[src/rtl/pattern_detector_param_pkg.sv]
// Shared types and sizing helpers for the programmable serial pattern detector.
package pd_pkg;

    typedef enum logic [1:0] {
        PD_IDLE = 2'd0,
        PD_FILL = 2'd1,
        PD_RUN  = 2'd2
    } pd_state_t;

    localparam int PD_PAT_W_DEFAULT  = 8;
    localparam int PD_FILL_W_DEFAULT = $clog2(PD_PAT_W_DEFAULT + 1);

    // Fill counter must represent 0..pat_w inclusive.
    function automatic int pd_fill_width(input int pat_w);
        return $clog2(pat_w + 1);
    endfunction

endpackage

[src/rtl/pattern_detector_param_if.sv]
// Control, configuration, serial data and result signals of the pattern detector.
interface pattern_detector_param_if #(
    parameter int PAT_W = 8,
    parameter int CNT_W = 16
);
    logic             enable;
    logic             overlap_en;
    logic             cfg_load;
    logic [PAT_W-1:0] cfg_pattern;
    logic [PAT_W-1:0] cfg_mask;
    logic             data_valid;
    logic             data_in;
    logic             cnt_clr;
    logic             detected;
    logic             armed;
    logic [CNT_W-1:0] match_count;

    modport master (
        output enable, overlap_en, cfg_load, cfg_pattern, cfg_mask,
        output data_valid, data_in, cnt_clr,
        input  detected, armed, match_count
    );

    modport slave (
        input  enable, overlap_en, cfg_load, cfg_pattern, cfg_mask,
        input  data_valid, data_in, cnt_clr,
        output detected, armed, match_count
    );
endinterface

[src/rtl/pattern_detector_param_match_counter.sv]
// Saturating match counter; clear wins over a simultaneous increment.
module pd_match_counter #(
    parameter int CNT_W = 16
) (
    input  logic             clk,
    input  logic             rst_n,
    input  logic             inc,
    input  logic             clr,
    output logic [CNT_W-1:0] count
);

    // Count register: clear, saturating increment, else hold.
    always_ff @(posedge clk or negedge rst_n) begin
        if (!rst_n) begin
            count <= {CNT_W{1'b0}};
        end else if (clr) begin
            count <= {CNT_W{1'b0}};
        end else if (inc && (count != {CNT_W{1'b1}})) begin
            count <= count + CNT_W'(1'b1);
        end else begin
            count <= count;
        end
    end

endmodule

[src/rtl/pattern_detector_param.sv]
// Programmable masked serial pattern detector with overlap/non-overlap modes.
// Define PD_MATCH_CNT_EN to build the saturating match counter and cnt_clr.
module pattern_detector_param
    import pd_pkg::*;
#(
    parameter int PAT_W = 8,
    parameter int CNT_W = 16
) (
    input  logic                    clk,
    input  logic                    rst_n,
    pattern_detector_param_if.slave bus
);

    localparam int                FILL_W    = pd_fill_width(PAT_W);
    localparam logic [FILL_W-1:0] FILL_FULL = FILL_W'(PAT_W);

    pd_state_t         state_r;
    pd_state_t         state_s;
    logic [PAT_W-1:0]  hist_r;
    logic [PAT_W-1:0]  hist_s;
    logic [PAT_W-1:0]  hist_shift_s;
    logic [PAT_W-1:0]  pattern_r;
    logic [PAT_W-1:0]  mask_r;
    logic [FILL_W-1:0] fill_r;
    logic [FILL_W-1:0] fill_s;
    logic [FILL_W-1:0] fill_inc_s;
    logic              accept_s;
    logic              match_s;
    logic              detected_r;
    logic              armed_r;

    // Candidate window after accepting the current bit, and its compare result.
    always_comb begin
        hist_shift_s = {hist_r[PAT_W-2:0], bus.data_in};
        if (fill_r == FILL_FULL) begin
            fill_inc_s = fill_r;
        end else begin
            fill_inc_s = fill_r + FILL_W'(1'b1);
        end
        accept_s = bus.enable & bus.data_valid & ~bus.cfg_load;
        match_s  = accept_s && (fill_inc_s == FILL_FULL) &&
                   (((hist_shift_s ^ pattern_r) & mask_r) == {PAT_W{1'b0}});
    end

    // Next-state logic: disable and reload both flush the window.
    always_comb begin
        state_s = state_r;
        hist_s  = hist_r;
        fill_s  = fill_r;
        if (!bus.enable) begin
            state_s = PD_IDLE;
            hist_s  = {PAT_W{1'b0}};
            fill_s  = {FILL_W{1'b0}};
        end else if (bus.cfg_load) begin
            state_s = PD_FILL;
            hist_s  = {PAT_W{1'b0}};
            fill_s  = {FILL_W{1'b0}};
        end else begin
            case (state_r)
                PD_IDLE: state_s = PD_FILL;
                PD_FILL: state_s = PD_FILL;
                PD_RUN:  state_s = PD_RUN;
                default: begin
                    state_s = PD_FILL;
                    hist_s  = {PAT_W{1'b0}};
                    fill_s  = {FILL_W{1'b0}};
                end
            endcase
            if (accept_s) begin
                hist_s = hist_shift_s;
                fill_s = fill_inc_s;
                if (match_s && !bus.overlap_en) begin
                    state_s = PD_FILL;
                    hist_s  = {PAT_W{1'b0}};
                    fill_s  = {FILL_W{1'b0}};
                end else if (fill_inc_s == FILL_FULL) begin
                    state_s = PD_RUN;
                end else begin
                    state_s = PD_FILL;
                end
            end else begin
                hist_s = hist_s;
            end
        end
    end

    // FSM, window and registered outputs.
    always_ff @(posedge clk or negedge rst_n) begin
        if (!rst_n) begin
            state_r    <= PD_IDLE;
            hist_r     <= {PAT_W{1'b0}};
            fill_r     <= {FILL_W{1'b0}};
            detected_r <= 1'b0;
            armed_r    <= 1'b0;
        end else begin
            state_r    <= state_s;
            hist_r     <= hist_s;
            fill_r     <= fill_s;
            detected_r <= match_s;
            armed_r    <= (state_s == PD_RUN);
        end
    end

    // Pattern/mask capture happens even while disabled.
    always_ff @(posedge clk or negedge rst_n) begin
        if (!rst_n) begin
            pattern_r <= {PAT_W{1'b0}};
            mask_r    <= {PAT_W{1'b1}};
        end else if (bus.cfg_load) begin
            pattern_r <= bus.cfg_pattern;
            mask_r    <= bus.cfg_mask;
        end else begin
            pattern_r <= pattern_r;
            mask_r    <= mask_r;
        end
    end

    assign bus.detected = detected_r;
    assign bus.armed    = armed_r;

`ifdef PD_MATCH_CNT_EN
    logic [CNT_W-1:0] count_s;

    pd_match_counter #(.CNT_W(CNT_W)) u_match_counter (
        .clk   (clk),
        .rst_n (rst_n),
        .inc   (match_s),
        .clr   (bus.cnt_clr),
        .count (count_s)
    );

    assign bus.match_count = count_s;
`else
    logic unused_cnt_clr_s;
    assign unused_cnt_clr_s = bus.cnt_clr;
    assign bus.match_count  = {CNT_W{1'b0}};
`endif

endmodule

[src/flat_wrapper.sv]
// flat-port wrapper written by rule: the top's interface ports become plain ports
module pattern_detector_param_flat import pd_pkg::*;
#(
    parameter int PAT_W = 8,
    parameter int CNT_W = 16
)
  (clk, rst_n, bus_enable, bus_overlap_en, bus_cfg_load, bus_cfg_pattern, bus_cfg_mask, bus_data_valid, bus_data_in, bus_cnt_clr, bus_detected, bus_armed, bus_match_count);
  pattern_detector_param_if #(.PAT_W(PAT_W), .CNT_W(CNT_W)) bus_i ();
  input  logic clk;
  input  logic rst_n;
  input wire logic [$bits(bus_i.enable)-1:0] bus_enable;
  input wire logic [$bits(bus_i.overlap_en)-1:0] bus_overlap_en;
  input wire logic [$bits(bus_i.cfg_load)-1:0] bus_cfg_load;
  input wire logic [$bits(bus_i.cfg_pattern)-1:0] bus_cfg_pattern;
  input wire logic [$bits(bus_i.cfg_mask)-1:0] bus_cfg_mask;
  input wire logic [$bits(bus_i.data_valid)-1:0] bus_data_valid;
  input wire logic [$bits(bus_i.data_in)-1:0] bus_data_in;
  input wire logic [$bits(bus_i.cnt_clr)-1:0] bus_cnt_clr;
  output wire logic [$bits(bus_i.detected)-1:0] bus_detected;
  output wire logic [$bits(bus_i.armed)-1:0] bus_armed;
  output wire logic [$bits(bus_i.match_count)-1:0] bus_match_count;
  assign bus_i.enable = bus_enable;
  assign bus_i.overlap_en = bus_overlap_en;
  assign bus_i.cfg_load = bus_cfg_load;
  assign bus_i.cfg_pattern = bus_cfg_pattern;
  assign bus_i.cfg_mask = bus_cfg_mask;
  assign bus_i.data_valid = bus_data_valid;
  assign bus_i.data_in = bus_data_in;
  assign bus_i.cnt_clr = bus_cnt_clr;
  assign bus_detected = bus_i.detected;
  assign bus_armed = bus_i.armed;
  assign bus_match_count = bus_i.match_count;
  pattern_detector_param #(.PAT_W(PAT_W), .CNT_W(CNT_W)) u_core (.clk(clk), .rst_n(rst_n), .bus(bus_i));
endmodule
[config.mk]
export PLATFORM = ihp-sg13g2
export DESIGN_NAME = pattern_detector_param_flat
export DESIGN_NICKNAME = d
export VERILOG_FILES = /design/src/rtl/pattern_detector_param_pkg.sv /design/src/rtl/pattern_detector_param_if.sv /design/src/rtl/pattern_detector_param_match_counter.sv /design/src/rtl/pattern_detector_param.sv /design/src/flat_wrapper.sv
export SDC_FILE = /design/constraint.sdc
export NUM_CORES = 1
export LEC_CHECK = 0
export ABC_AREA = 1
export BUFFER_PORTS_ARGS = -buffer_cell sg13g2_buf_4
export CAP_MARGIN = 20
export CORE_UTILIZATION = 55
export CTS_CLUSTER_DIAMETER = 100
export DETAILED_ROUTE_END_ITERATION = 16
export PLACE_DENSITY = 0.8
export SLEW_MARGIN = 20
export SYNTH_ARGS = -nofsm -noshare
export SYNTH_HDL_FRONTEND = slang
export SYNTH_SLANG_ARGS = --single-unit
[constraint.sdc]
create_clock -name clk -period 3.1 [get_ports clk]
set_input_delay 0 -clock clk [delete_from_list [all_inputs] [get_ports clk]]
set_output_delay 0 -clock clk [all_outputs]
set_load 0.02 [all_outputs]
==> run metrics, run 1 <==
status completed; sequential-to-total area share from yosys stat 0.533; Skew-Pair Late Insertion Delay 0.21 ns; Fin Clk Skew slightly below 0.004 ns; first-pass GRT wire length approximately 8000 µm; ANT cells 0; ANT nets after route 0; Syn Inst Count around 170; pin count of the biggest net entering global routing 9; Starting Density 0.578; top-area cell type share of the netlist area 0.533; Pre-Repair DR Iteration Count 6; total negative slack 0 ns; final hold vios 0; post-synthesis cell type count 22; I/O Pins 42; Final Slew Violations 0; nets@finish around 250; power share of the clock group 0.238; switch share 0.163; Slew headroom 0.884; Taps Inserted 0; DR iter-0 viols 85; placed cells 200; critical path, cell by cell dlygate4sd3_1, buf_4, nand3_1, nor3_2, nor2b_1, nand3_1, nand3_1, nand2_1; area delta synth->final 27.9%; drt drc 0; Clock Path Buffers 2; initial antenna violation count 0; most frequent cells in the layout 33 x buf_4, 30 x nand2_1, 30 x dfrbpq_1, 24 x nor2_1, 19 x dlygate4sd3_1; vias in the first global route 1255; unrepaired setup endpoints after global routing no; filler instances about 210; PnR worst setup slack 1.79 ns; Design Area, Final 3530 µm²; Placer Congestion 0.510; Top Family by Delay on Critical Path simple AND/OR/NAND/NOR gates; Synth area leaders dfrbpq_1 53%, nand2_1 7.9%, nor2_1 6.3%, mux2_1 5.3%, buf_1 5.0%; Vias about 1.2k; CP bufs+invs 2; Finished Layout Cells 230; CP max stage delay roughly 0.35 ns; Final min period between 1 and 1.5 ns; Worst-path clk slew about 0.040 ns; Max Freq 765 MHz; standby leakage power approximately 100 nW; total global-route track usage 0.0657; dpl hpwl 3520 µm; post-CTS resize count 0; ratio of cells with drive above 1 in the final layout 0.157; synthesized area per cell approximately 16 µm²; number of port buffers 24; H-tree levels 3; clock root buffer buf_4; Max Cap Violations 0; core area approximately 4800 µm²; utilization after layout 0.740; Post-Place Cell Area 3080 µm²; Slew @ Worst Pin about 0.29 ns; pins over their fanout limit 0; Num Clock Sinks 30; CTS tree done; CTS Buf Count 9; Final setup viols 0; WL/cell between 20 and 25 µm; area of the multi-input gates roughly 1000 µm²; largest area contributor in the synthesized netlist dfrbpq_1; synth warn 1; element type at the critical path start primary input; row count 18; Die Wd ~110 µm; period utilization 0.422; net load switching power 0.135 mW; CP required ~3.2 ns; Power per Cell Area ~230 nW/µm²; register area 1470 µm²; most used cell, CP nand3_1; die height ~110 µm; pre-CTS WS ~1.9 ns; Internal 0.693 mW; GRT overflow 0; worst vdd ir 3300 µV; most common cell after layout, fill and taps aside buf_4; share of power burned in registers 0.662; Logic pwr share 0.100; post-CTS setup buffer count 0; Routed WL 4860 µm; flops & latches, synth 30; Max FO, Critical Path 8; die area about 11000 µm²; Hold Path Class primary input to flip-flop; Netlist Area Pre-Place 2760 µm²; slowest cell on the critical path dlygate4sd3_1; via/cell ratio around 5.2; hold_buf cts 19; Critical Path End Type flip-flop; path type of the worst setup path primary input to flip-flop; CP arrival 1.40 ns
[sequential cells by signal (all words and copies together), names as in the netlist]
name	count
u_core.bus.armed	1
u_core.fill_r	4
u_core.hist_r	7
u_core.pattern_r	8
u_core.state_r	1
u_core.bus.detected	1
u_core.mask_r	8
[power by group through the flow]
stage | registers, mW | clock network, mW | logic (mW)
3_5_place_dp | 0.553 | 0 | 0.0656
3_3_place_gp | 0.552 | 0 | 0.0635
4_1_cts | 0.548 | 0.202 | 0.0808
5_1_grt | 0.550 | 0.221 | 0.0911
6_report | 0.548 | 0.197 | 0.0828
2_1_floorplan | 0.551 | 0 | 0.0445
[metal layers]
metal | GRT usage | vias up | wire (µm)
Metal3 | 0.0930 | 28 | 1890
Metal1 | - | 658 | -
Metal2 | 0.179 | 520 | 2830
Metal4 | 0.00176 | 0 | 136
Metal5 | 0 | - | 0
[metrics by stage]
step | power, mW | hold WS, ns
floorplan | 0.595 | 0.0721
global placement | 0.616 | 0.145
detailed placement | 0.619 | 0.147
CTS | 0.831 | 0.0128
global route | 0.862 | 0.00195
finish | 0.828 | 0.0191
[cell type report]
class / instances / area share
Sequential cell: 30 / 0.417
Multi-Input combinational cell: 110 / 0.284
Timing Repair Buffer: 51 / 0.203
Clock buffer: 9 / 0.0370
Tie cell: 16 / 0.0329
Inverter: 12 / 0.0226
Clock inverter: 2 / 0.00309
[worst paths after layout]
path	startpoint	end	slack [ns]	depth (start not counted)
max reg2reg	u_core.fill_r[0]$_DFFE_PN0P_	u_core.hist_r[1]$_DFFE_PN0P_	1.83	7
min	bus_cfg_load	u_core.mask_r[4]$_DFFE_PN1P_	0.02	2
max in group asynchronous	rst_n	u_core.state_r[0]$_DFF_PN0_	2.23	4
min reg2reg	u_core.mask_r[6]$_DFFE_PN1P_	u_core.mask_r[6]$_DFFE_PN1P_	0.31	2
max	bus_enable	u_core.hist_r[1]$_DFFE_PN0P_	1.79	8
min in group asynchronous	rst_n	u_core.mask_r[6]$_DFFE_PN1P_	0.35	2
[kinds of logic after synthesis]
kind of cell           Yosys count  synth area share
buffers and inverters           33             0.101
AO/OA/AOI/OAI                   13            0.0428
flip-flops                      30             0.533
AND/OR/NAND/NOR                 86             0.253
multiplexers                     8            0.0526
XOR/XNOR                         3            0.0158
other                            1           0.00263
[cell usage after synthesis]
| cell | instances |
|---|---|
| buf_16 | 1 |
| nand3b_1 | 2 |
| inv_1 | 10 |
| nor2b_1 | 6 |
| xor2_1 | 1 |
| nand2_1 | 30 |
| and2_1 | 2 |
| nor3_2 | 1 |
| inv_2 | 1 |
| nand3_1 | 11 |
| xnor2_1 | 2 |
| tielo | 1 |
| nor3_1 | 5 |
| inv_8 | 1 |
| buf_1 | 19 |
| nor2_1 | 24 |
| a21oi_1 | 9 |
| dfrbpq_1 | 30 |
| mux2_1 | 8 |
| nand2b_1 | 5 |
| o21ai_1 | 4 |
| buf_4 | 1 |
Note: power is estimated with default switching activity, not from simulation.
==> inputs of run 2 (changes only) <==
--- a/config.mk
+++ b/config.mk
@@ -5,13 +5,13 @@
 export SDC_FILE = /design/constraint.sdc
 export NUM_CORES = 1
 export LEC_CHECK = 0
-export ABC_AREA = 1
+export ABC_AREA = 0
 export BUFFER_PORTS_ARGS = -buffer_cell sg13g2_buf_4
 export CAP_MARGIN = 20
-export CORE_UTILIZATION = 55
+export CORE_UTILIZATION = 47
 export CTS_CLUSTER_DIAMETER = 100
 export DETAILED_ROUTE_END_ITERATION = 16
-export PLACE_DENSITY = 0.8
+export PLACE_DENSITY = 0.73
 export SLEW_MARGIN = 20
 export SYNTH_ARGS = -nofsm -noshare
 export SYNTH_HDL_FRONTEND = slang
==> constraint.sdc (replaced) <==
create_clock -name clk -period 1.2 [get_ports clk]
set_input_delay 0 -clock clk [delete_from_list [all_inputs] [get_ports clk]]
set_output_delay 0 -clock clk [all_outputs]
set_load 0.02 [all_outputs]
==> run 2 against run 1 <==
Net effect:
- via count decreased by 5.6%
- count of clock-buffer cells in the layout unchanged
- largest power group unchanged
- synthesized cell count decreased by 16%
- first-iteration DRC count decreased by 54%
- register-to-register slack got worse by 1.7 ns
- setup slack got worse by 1.7 ns
- critical path depth decreased by 2
==> run metrics, run 2 <==
Pre-Repair DR Iteration Count 4; total global-route track usage 0.0607; Metal4 global-route usage 0.00241; Routed WL ~5000 µm; sequential-to-total area share from yosys stat 0.562; CP required approximately 1.3 ns; most frequent cells in the layout 33 x buf_4, 30 x dfrbpq_1, 21 x nor2_1, 20 x dlygate4sd3_1, 16 x tielo; total negative slack 0 ns; CP arrival ~1.2 ns; Max FO, Critical Path 8; Worst-path clk slew roughly 0.04 ns; post-synthesis cell type count 23; synth warn 1; Final Slew Violations 0; post-CTS resize count 0; Hold Path Class primary input to flip-flop; Syn Inst Count 147; Synth area leaders dfrbpq_1 56%, nor2_1 5.8%, mux2_1 5.6%, a22oi_1 5.4%, buf_1 5.0%; worst vdd ir ~4300 µV; Placer Congestion 0.529; H-tree levels 3; Clock Path Buffers 2; ANT cells 0; Final min period 1.10 ns; ANT nets after route 0; Max Cap Violations 0; pin count of the biggest net entering global routing 9; Synth top cells by count 30 x dfrbpq_1, 21 x nor2_1, 18 x buf_1; global routing's busiest layer Metal2; vias in the first global route approximately 1.2k; initial antenna violation count 0; Fin Clk Skew approximately 0.0034 ns; Power per Cell Area 616 nW/µm²; multiplexer area fraction after synthesis 0.0555; post-synthesis simple-gate area fraction 0.121; core area roughly 5300 µm²; Taps Inserted 0; nets@finish ~230; CTS Buf Count 9; Metal2 Usage GRT 0.167; pins over their fanout limit 0; Metal3 Usage GRT 0.0853; Finished Layout Cells around 210; Slew @ Worst Pin around 0.25 ns; area delta synth->final 32.6%; Netlist Area Pre-Place about 2600 µm²; path type of the worst setup path flip-flop to flip-flop; period utilization 0.913; ratio of cells with drive above 1 in the final layout 0.167; ys flop type dfrbpq_1; Critical Path End Type flip-flop; I/O Pins 42; DR iter-0 viols 39; die area 12000 µm²; clock root buffer buf_4; element type at the critical path start flip-flop; XOR/XNOR Fraction of Synth Area 0.0500; worst hold margin about 0.069 ns; top-area cell type share of the netlist area 0.562; placed cells 177; flops & latches, synth 30; first-pass GRT wire length ~7800 µm; largest family of logic cells by synthesized area simple AND/OR/NAND/NOR gates; Vias approximately 1.1k; synthesized area per cell around 18 µm²; die height 110 µm; row count 19; largest area contributor in the synthesized netlist dfrbpq_1; Max Freq about 910 MHz; Final setup viols 0; Num Clock Sinks 30; via/cell ratio 5.45; Die Wd 110 µm; most common cell after layout, fill and taps aside buf_4; CTS tree done; number of port buffers 24; final hold vios 0; Compound-Gate Fraction of Synth Area 0.118; Slew headroom 0.900; GRT overflow 0; leading cell type by number of instances after synthesis dfrbpq_1; Largest regs u_core.mask_r (8), u_core.pattern_r (8), u_core.hist_r (7); dpl hpwl around 3500 µm; Starting Density 0.492; filler instances between 200 and 300; pre-CTS WS roughly 0.05 ns; drt drc 0; status completed; unrepaired setup endpoints after global routing no; WL/cell around 23 µm; PnR worst setup slack approximately 0.10 ns; standby leakage power around 140 nW; Skew-Pair Late Insertion Delay 0.21 ns
run 2: changes by cell type in the layout (fill, tap and decap cells not counted), moves of 2 or more:
cell      before  now
a21oi_1        9   11
a22oi_1        0   13
buf_1          8   12
nand2_1       30    1
nand2b_1       5    2
nand3_1       11    2
nor2_1        24   21
nor2b_1        6    2
nor3_1         5    3
o21ai_1        4    6
xor2_1         1    8
run 2: cells by family (layout without fill, tap and decap cells):
logic type | count (synthesis) | after routing
AOI/OAI and AO/OA | 31 | 31
muxes | 8 | 8
xor gates and xnor gates | 9 | 9
other | 1 | 16
and+or+nand+nor | 37 | 37
buffers and inverters | 31 | 78
DFF | 30 | 30
run 2: routing by layer:
layer | routed length, µm | vias up
Metal5 | 0 | -
Metal4 | 108 | 0
Metal3 | 2040 | 15
Metal2 | 2750 | 509
Metal1 | - | 615
run 2: layout make-up:
class	instances	area, µm²	area share
multi-input cells	85	900	0.260
repair buffers	57	786	0.227
tie cells	16	116	0.0335
clock inverters	2	10.9	0.00314
inverters	10	54.4	0.0157
flip-flops and latches	30	1470	0.424
clock buffers	9	131	0.0377
run 2: final timing paths:
path	cells past startpoint	endpoint	from	slack (ns)
worst min register to register	2	u_core.mask_r[1]$_DFFE_PN1P_	u_core.mask_r[1]$_DFFE_PN1P_	0.31
max in group asynchronous	4	u_core.mask_r[2]$_DFFE_PN1P_	rst_n	0.43
min in group asynchronous	2	u_core.bus.detected$_DFF_PN0_	rst_n	0.36
worst max register to register	6	u_core.hist_r[3]$_DFFE_PN0P_	u_core.fill_r[0]$_DFFE_PN0P_	0.10
worst min-delay path	5	u_core.fill_r[1]$_DFFE_PN0P_	bus_data_valid	0.07
worst max-delay path	6	u_core.hist_r[3]$_DFFE_PN0P_	u_core.fill_r[0]$_DFFE_PN0P_	0.10
run 2: timing repair:
item | CTS | global route
endpoints found under the setup margin | 0 | 8
endpoints found under the hold margin | 20 | 1
setup buffers | 0 | 1
hold buffers | 19 | 1
run 2: critical path: stages (launching register included):
cell and delay, ns:
dfrbpq_1 0.25, nand3_1 0.16, nor2_1 0.10, o21ai_1 0.17, nor3_2 0.15, buf_8 0.11
nor2_1 0.04
run 2: stage by stage:
stage / total power, mW / area [µm²] / util
5_1_grt: 2.22 / 3470 / 0.653
3_5_place_dp: 1.60 / 2980 / 0.560
3_3_place_gp: 1.59 / 2980 / 0.560
4_1_cts: 2.14 / 3430 / 0.646
2_1_floorplan: 1.53 / 2720 / -
6_report: 2.14 / 3470 / 0.653
run 2: report_power, final:
part	internal, mW	switching, mW	total, mW
logic	0.119	0.0955	0.215
clock network	0.278	0.226	0.504
registers	1.39	0.0224	1.42
total	1.79	0.344	2.14
==> inputs of run 3 (changes only) <==
--- a/config.mk
+++ b/config.mk
@@ -11,7 +11,7 @@
 export CORE_UTILIZATION = 47
 export CTS_CLUSTER_DIAMETER = 100
 export DETAILED_ROUTE_END_ITERATION = 16
-export PLACE_DENSITY = 0.73
+export PLACE_DENSITY = 0.77
 export SLEW_MARGIN = 20
 export SYNTH_ARGS = -nofsm -noshare
 export SYNTH_HDL_FRONTEND = slang
==> run 3 against run 2 <==
Net effect:
- global-route usage fell by 0.060 points
- clock skew barely moved
- sequential power barely moved
- critical path depth rose by 2
- combinational power fell by 2%
- critical endpoint is now u_core.hist_r[4]$_DFFE_PN0P_
- critical path type is now primary input to flip-flop
==> run metrics, run 3 (same netlist as run 2, synthesis figures left out) <==
status completed; H-tree levels 3; CP bufs+invs 3; Fin Clk Skew approximately 0.0035 ns; most frequent cells in the layout 33 x buf_4, 30 x dfrbpq_1, 21 x nor2_1, 18 x dlygate4sd3_1, 16 x tielo; pre-CTS WS 0.0325 ns; Clock Path Buffers 2; row count 19; total negative slack 0 ns; Slew headroom 0.902; post-CTS resize count 0; DR iter-0 viols 65; Critical Path End Type flip-flop; via/cell ratio between 5 and 6; Max FO, Critical Path 8; pins over their fanout limit 0; clock root buffer buf_4; CP max stage delay between 0.3 and 0.4 ns; Skew-Pair Late Insertion Delay between 0.2 and 0.25 ns; GRT overflow 0; period utilization 0.928; Starting Density 0.492; DR WL Metal3 ~2100 µm; total global-route track usage 0.0601; first-pass GRT wire length ~8000 µm; final hold vios 0; CP required 1.29 ns; pin count of the biggest net entering global routing 9; Max Cap Violations 0; worst vdd ir 11900 µV; Die Wd between 100 and 150 µm; ANT nets after route 0; Taps Inserted 0; Hold Path Class primary input to flip-flop; Max Freq about 900 MHz; WL/cell between 20 and 25 µm; Power per Cell Area ~620 nW/µm²; CTS Buf Count 9; wire length on Metal2 2680 µm; area delta synth->final 31.4%; standby leakage power between 100 and 150 nW; Final Slew Violations 0; slowest cell on the critical path dlygate4sd3_1; R2R Setup Slk approximately 0.1 ns; die area between 10000 and 15000 µm²; Final setup viols 0; vias in the first global route between 1k and 1.5k; Num Clock Sinks 30; drt drc 0; Worst-path clk slew approximately 0.040 ns; critical path, cell by cell dlygate4sd3_1, buf_4, nand2b_1, nor2_1, o21ai_1, nor3_2, buf_8, nor2_1; initial antenna violation count 0; CTS tree done; Top Family by Delay on Critical Path buffers and inverters; element type at the critical path start primary input; path type of the worst setup path primary input to flip-flop; ratio of cells with drive above 1 in the final layout 0.169; Pwr Total roughly 2.1 mW; Final min period 1.11 ns; Pre-Repair DR Iteration Count 4; most common cell after layout, fill and taps aside buf_4; I/O Pins 42; Vias 1142; nets@finish ~230; most used cell, CP nor2_1; ANT cells 0; PnR worst setup slack 0.0865 ns; Largest regs u_core.mask_r (8), u_core.pattern_r (8), u_core.hist_r (7); CP arrival 1.21 ns; number of port buffers 24; Placer Congestion roughly 0.56; Routed WL 4840 µm; dpl hpwl around 3600 µm; Slew @ Worst Pin about 0.25 ns; Detail Route Metal4 WL approximately 110 µm; die height about 110 µm; filler instances 258; core area between 5000 and 6000 µm²
-- run 3: cell types whose count changed in the layout (fill, tap and decap cells not counted) --
| cell | before | now |
|---|---|---|
| dlygate4sd3_1 | 20 | 18 |
-- run 3: stage by stage --
step	hold WS, ns	area, µm²	instances	utilization
finish	0.00764	3430	207	0.647
CTS	0.00122	3410	206	0.643
floorplan	0.0721	2720	162	-
global placement	0.146	2980	177	0.560
global route	0.00195	3430	207	0.647
detailed placement	0.150	2980	177	0.560
-- run 3: cell type report --
class                   instances  area (µm²)  area share
flip-flops and latches         30        1470       0.428
clock inverters                 2        10.9     0.00317
tie cells                      16         116      0.0338
multi-input cells              85         900       0.262
inverters                      10        54.4      0.0158
clock buffers                   9         131      0.0380
repair buffers                 55         753       0.219
-- run 3: per-layer routing --
metal	global-route usage	share of wire
Metal5	0	0
Metal4	0	0.022
Metal3	0.0885	0.43
Metal2	0.162	0.55
-- run 3: power breakdown --
group	total, mW	switching, mW	internal (mW)
Clock	0.509	0.230	0.278
Combinational	0.210	0.0943	0.116
Sequential	1.42	0.0222	1.39
-- run 3: worst paths after layout --
check	depth (start not counted)	end	from
min	3	u_core.bus.armed$_DFF_PN0_	bus_overlap_en
max reg2reg	6	u_core.hist_r[4]$_DFFE_PN0P_	u_core.fill_r[0]$_DFFE_PN0P_
min reg2reg	1	u_core.fill_r[2]$_DFFE_PN0P_	u_core.fill_r[2]$_DFFE_PN0P_
max in group asynchronous	3	u_core.mask_r[7]$_DFFE_PN1P_	rst_n
min in group asynchronous	2	u_core.hist_r[5]$_DFFE_PN0P_	rst_n
max	8	u_core.hist_r[4]$_DFFE_PN0P_	bus_enable
-- run 3: worst reg2reg max path, stage by stage (launching register included) --
cell and delay (ns):
dfrbpq_1 0.26, nand3_1 0.17, nor2_1 0.10, o21ai_1 0.16
nor3_2 0.15, buf_8 0.11, nor2_1 0.04
-- run 3: repair_timing --
action,CTS,global route
setup buffers,0,1
endpoints found under the setup margin,0,8
hold buffers,18,0
hold endpoints to repair,19,0
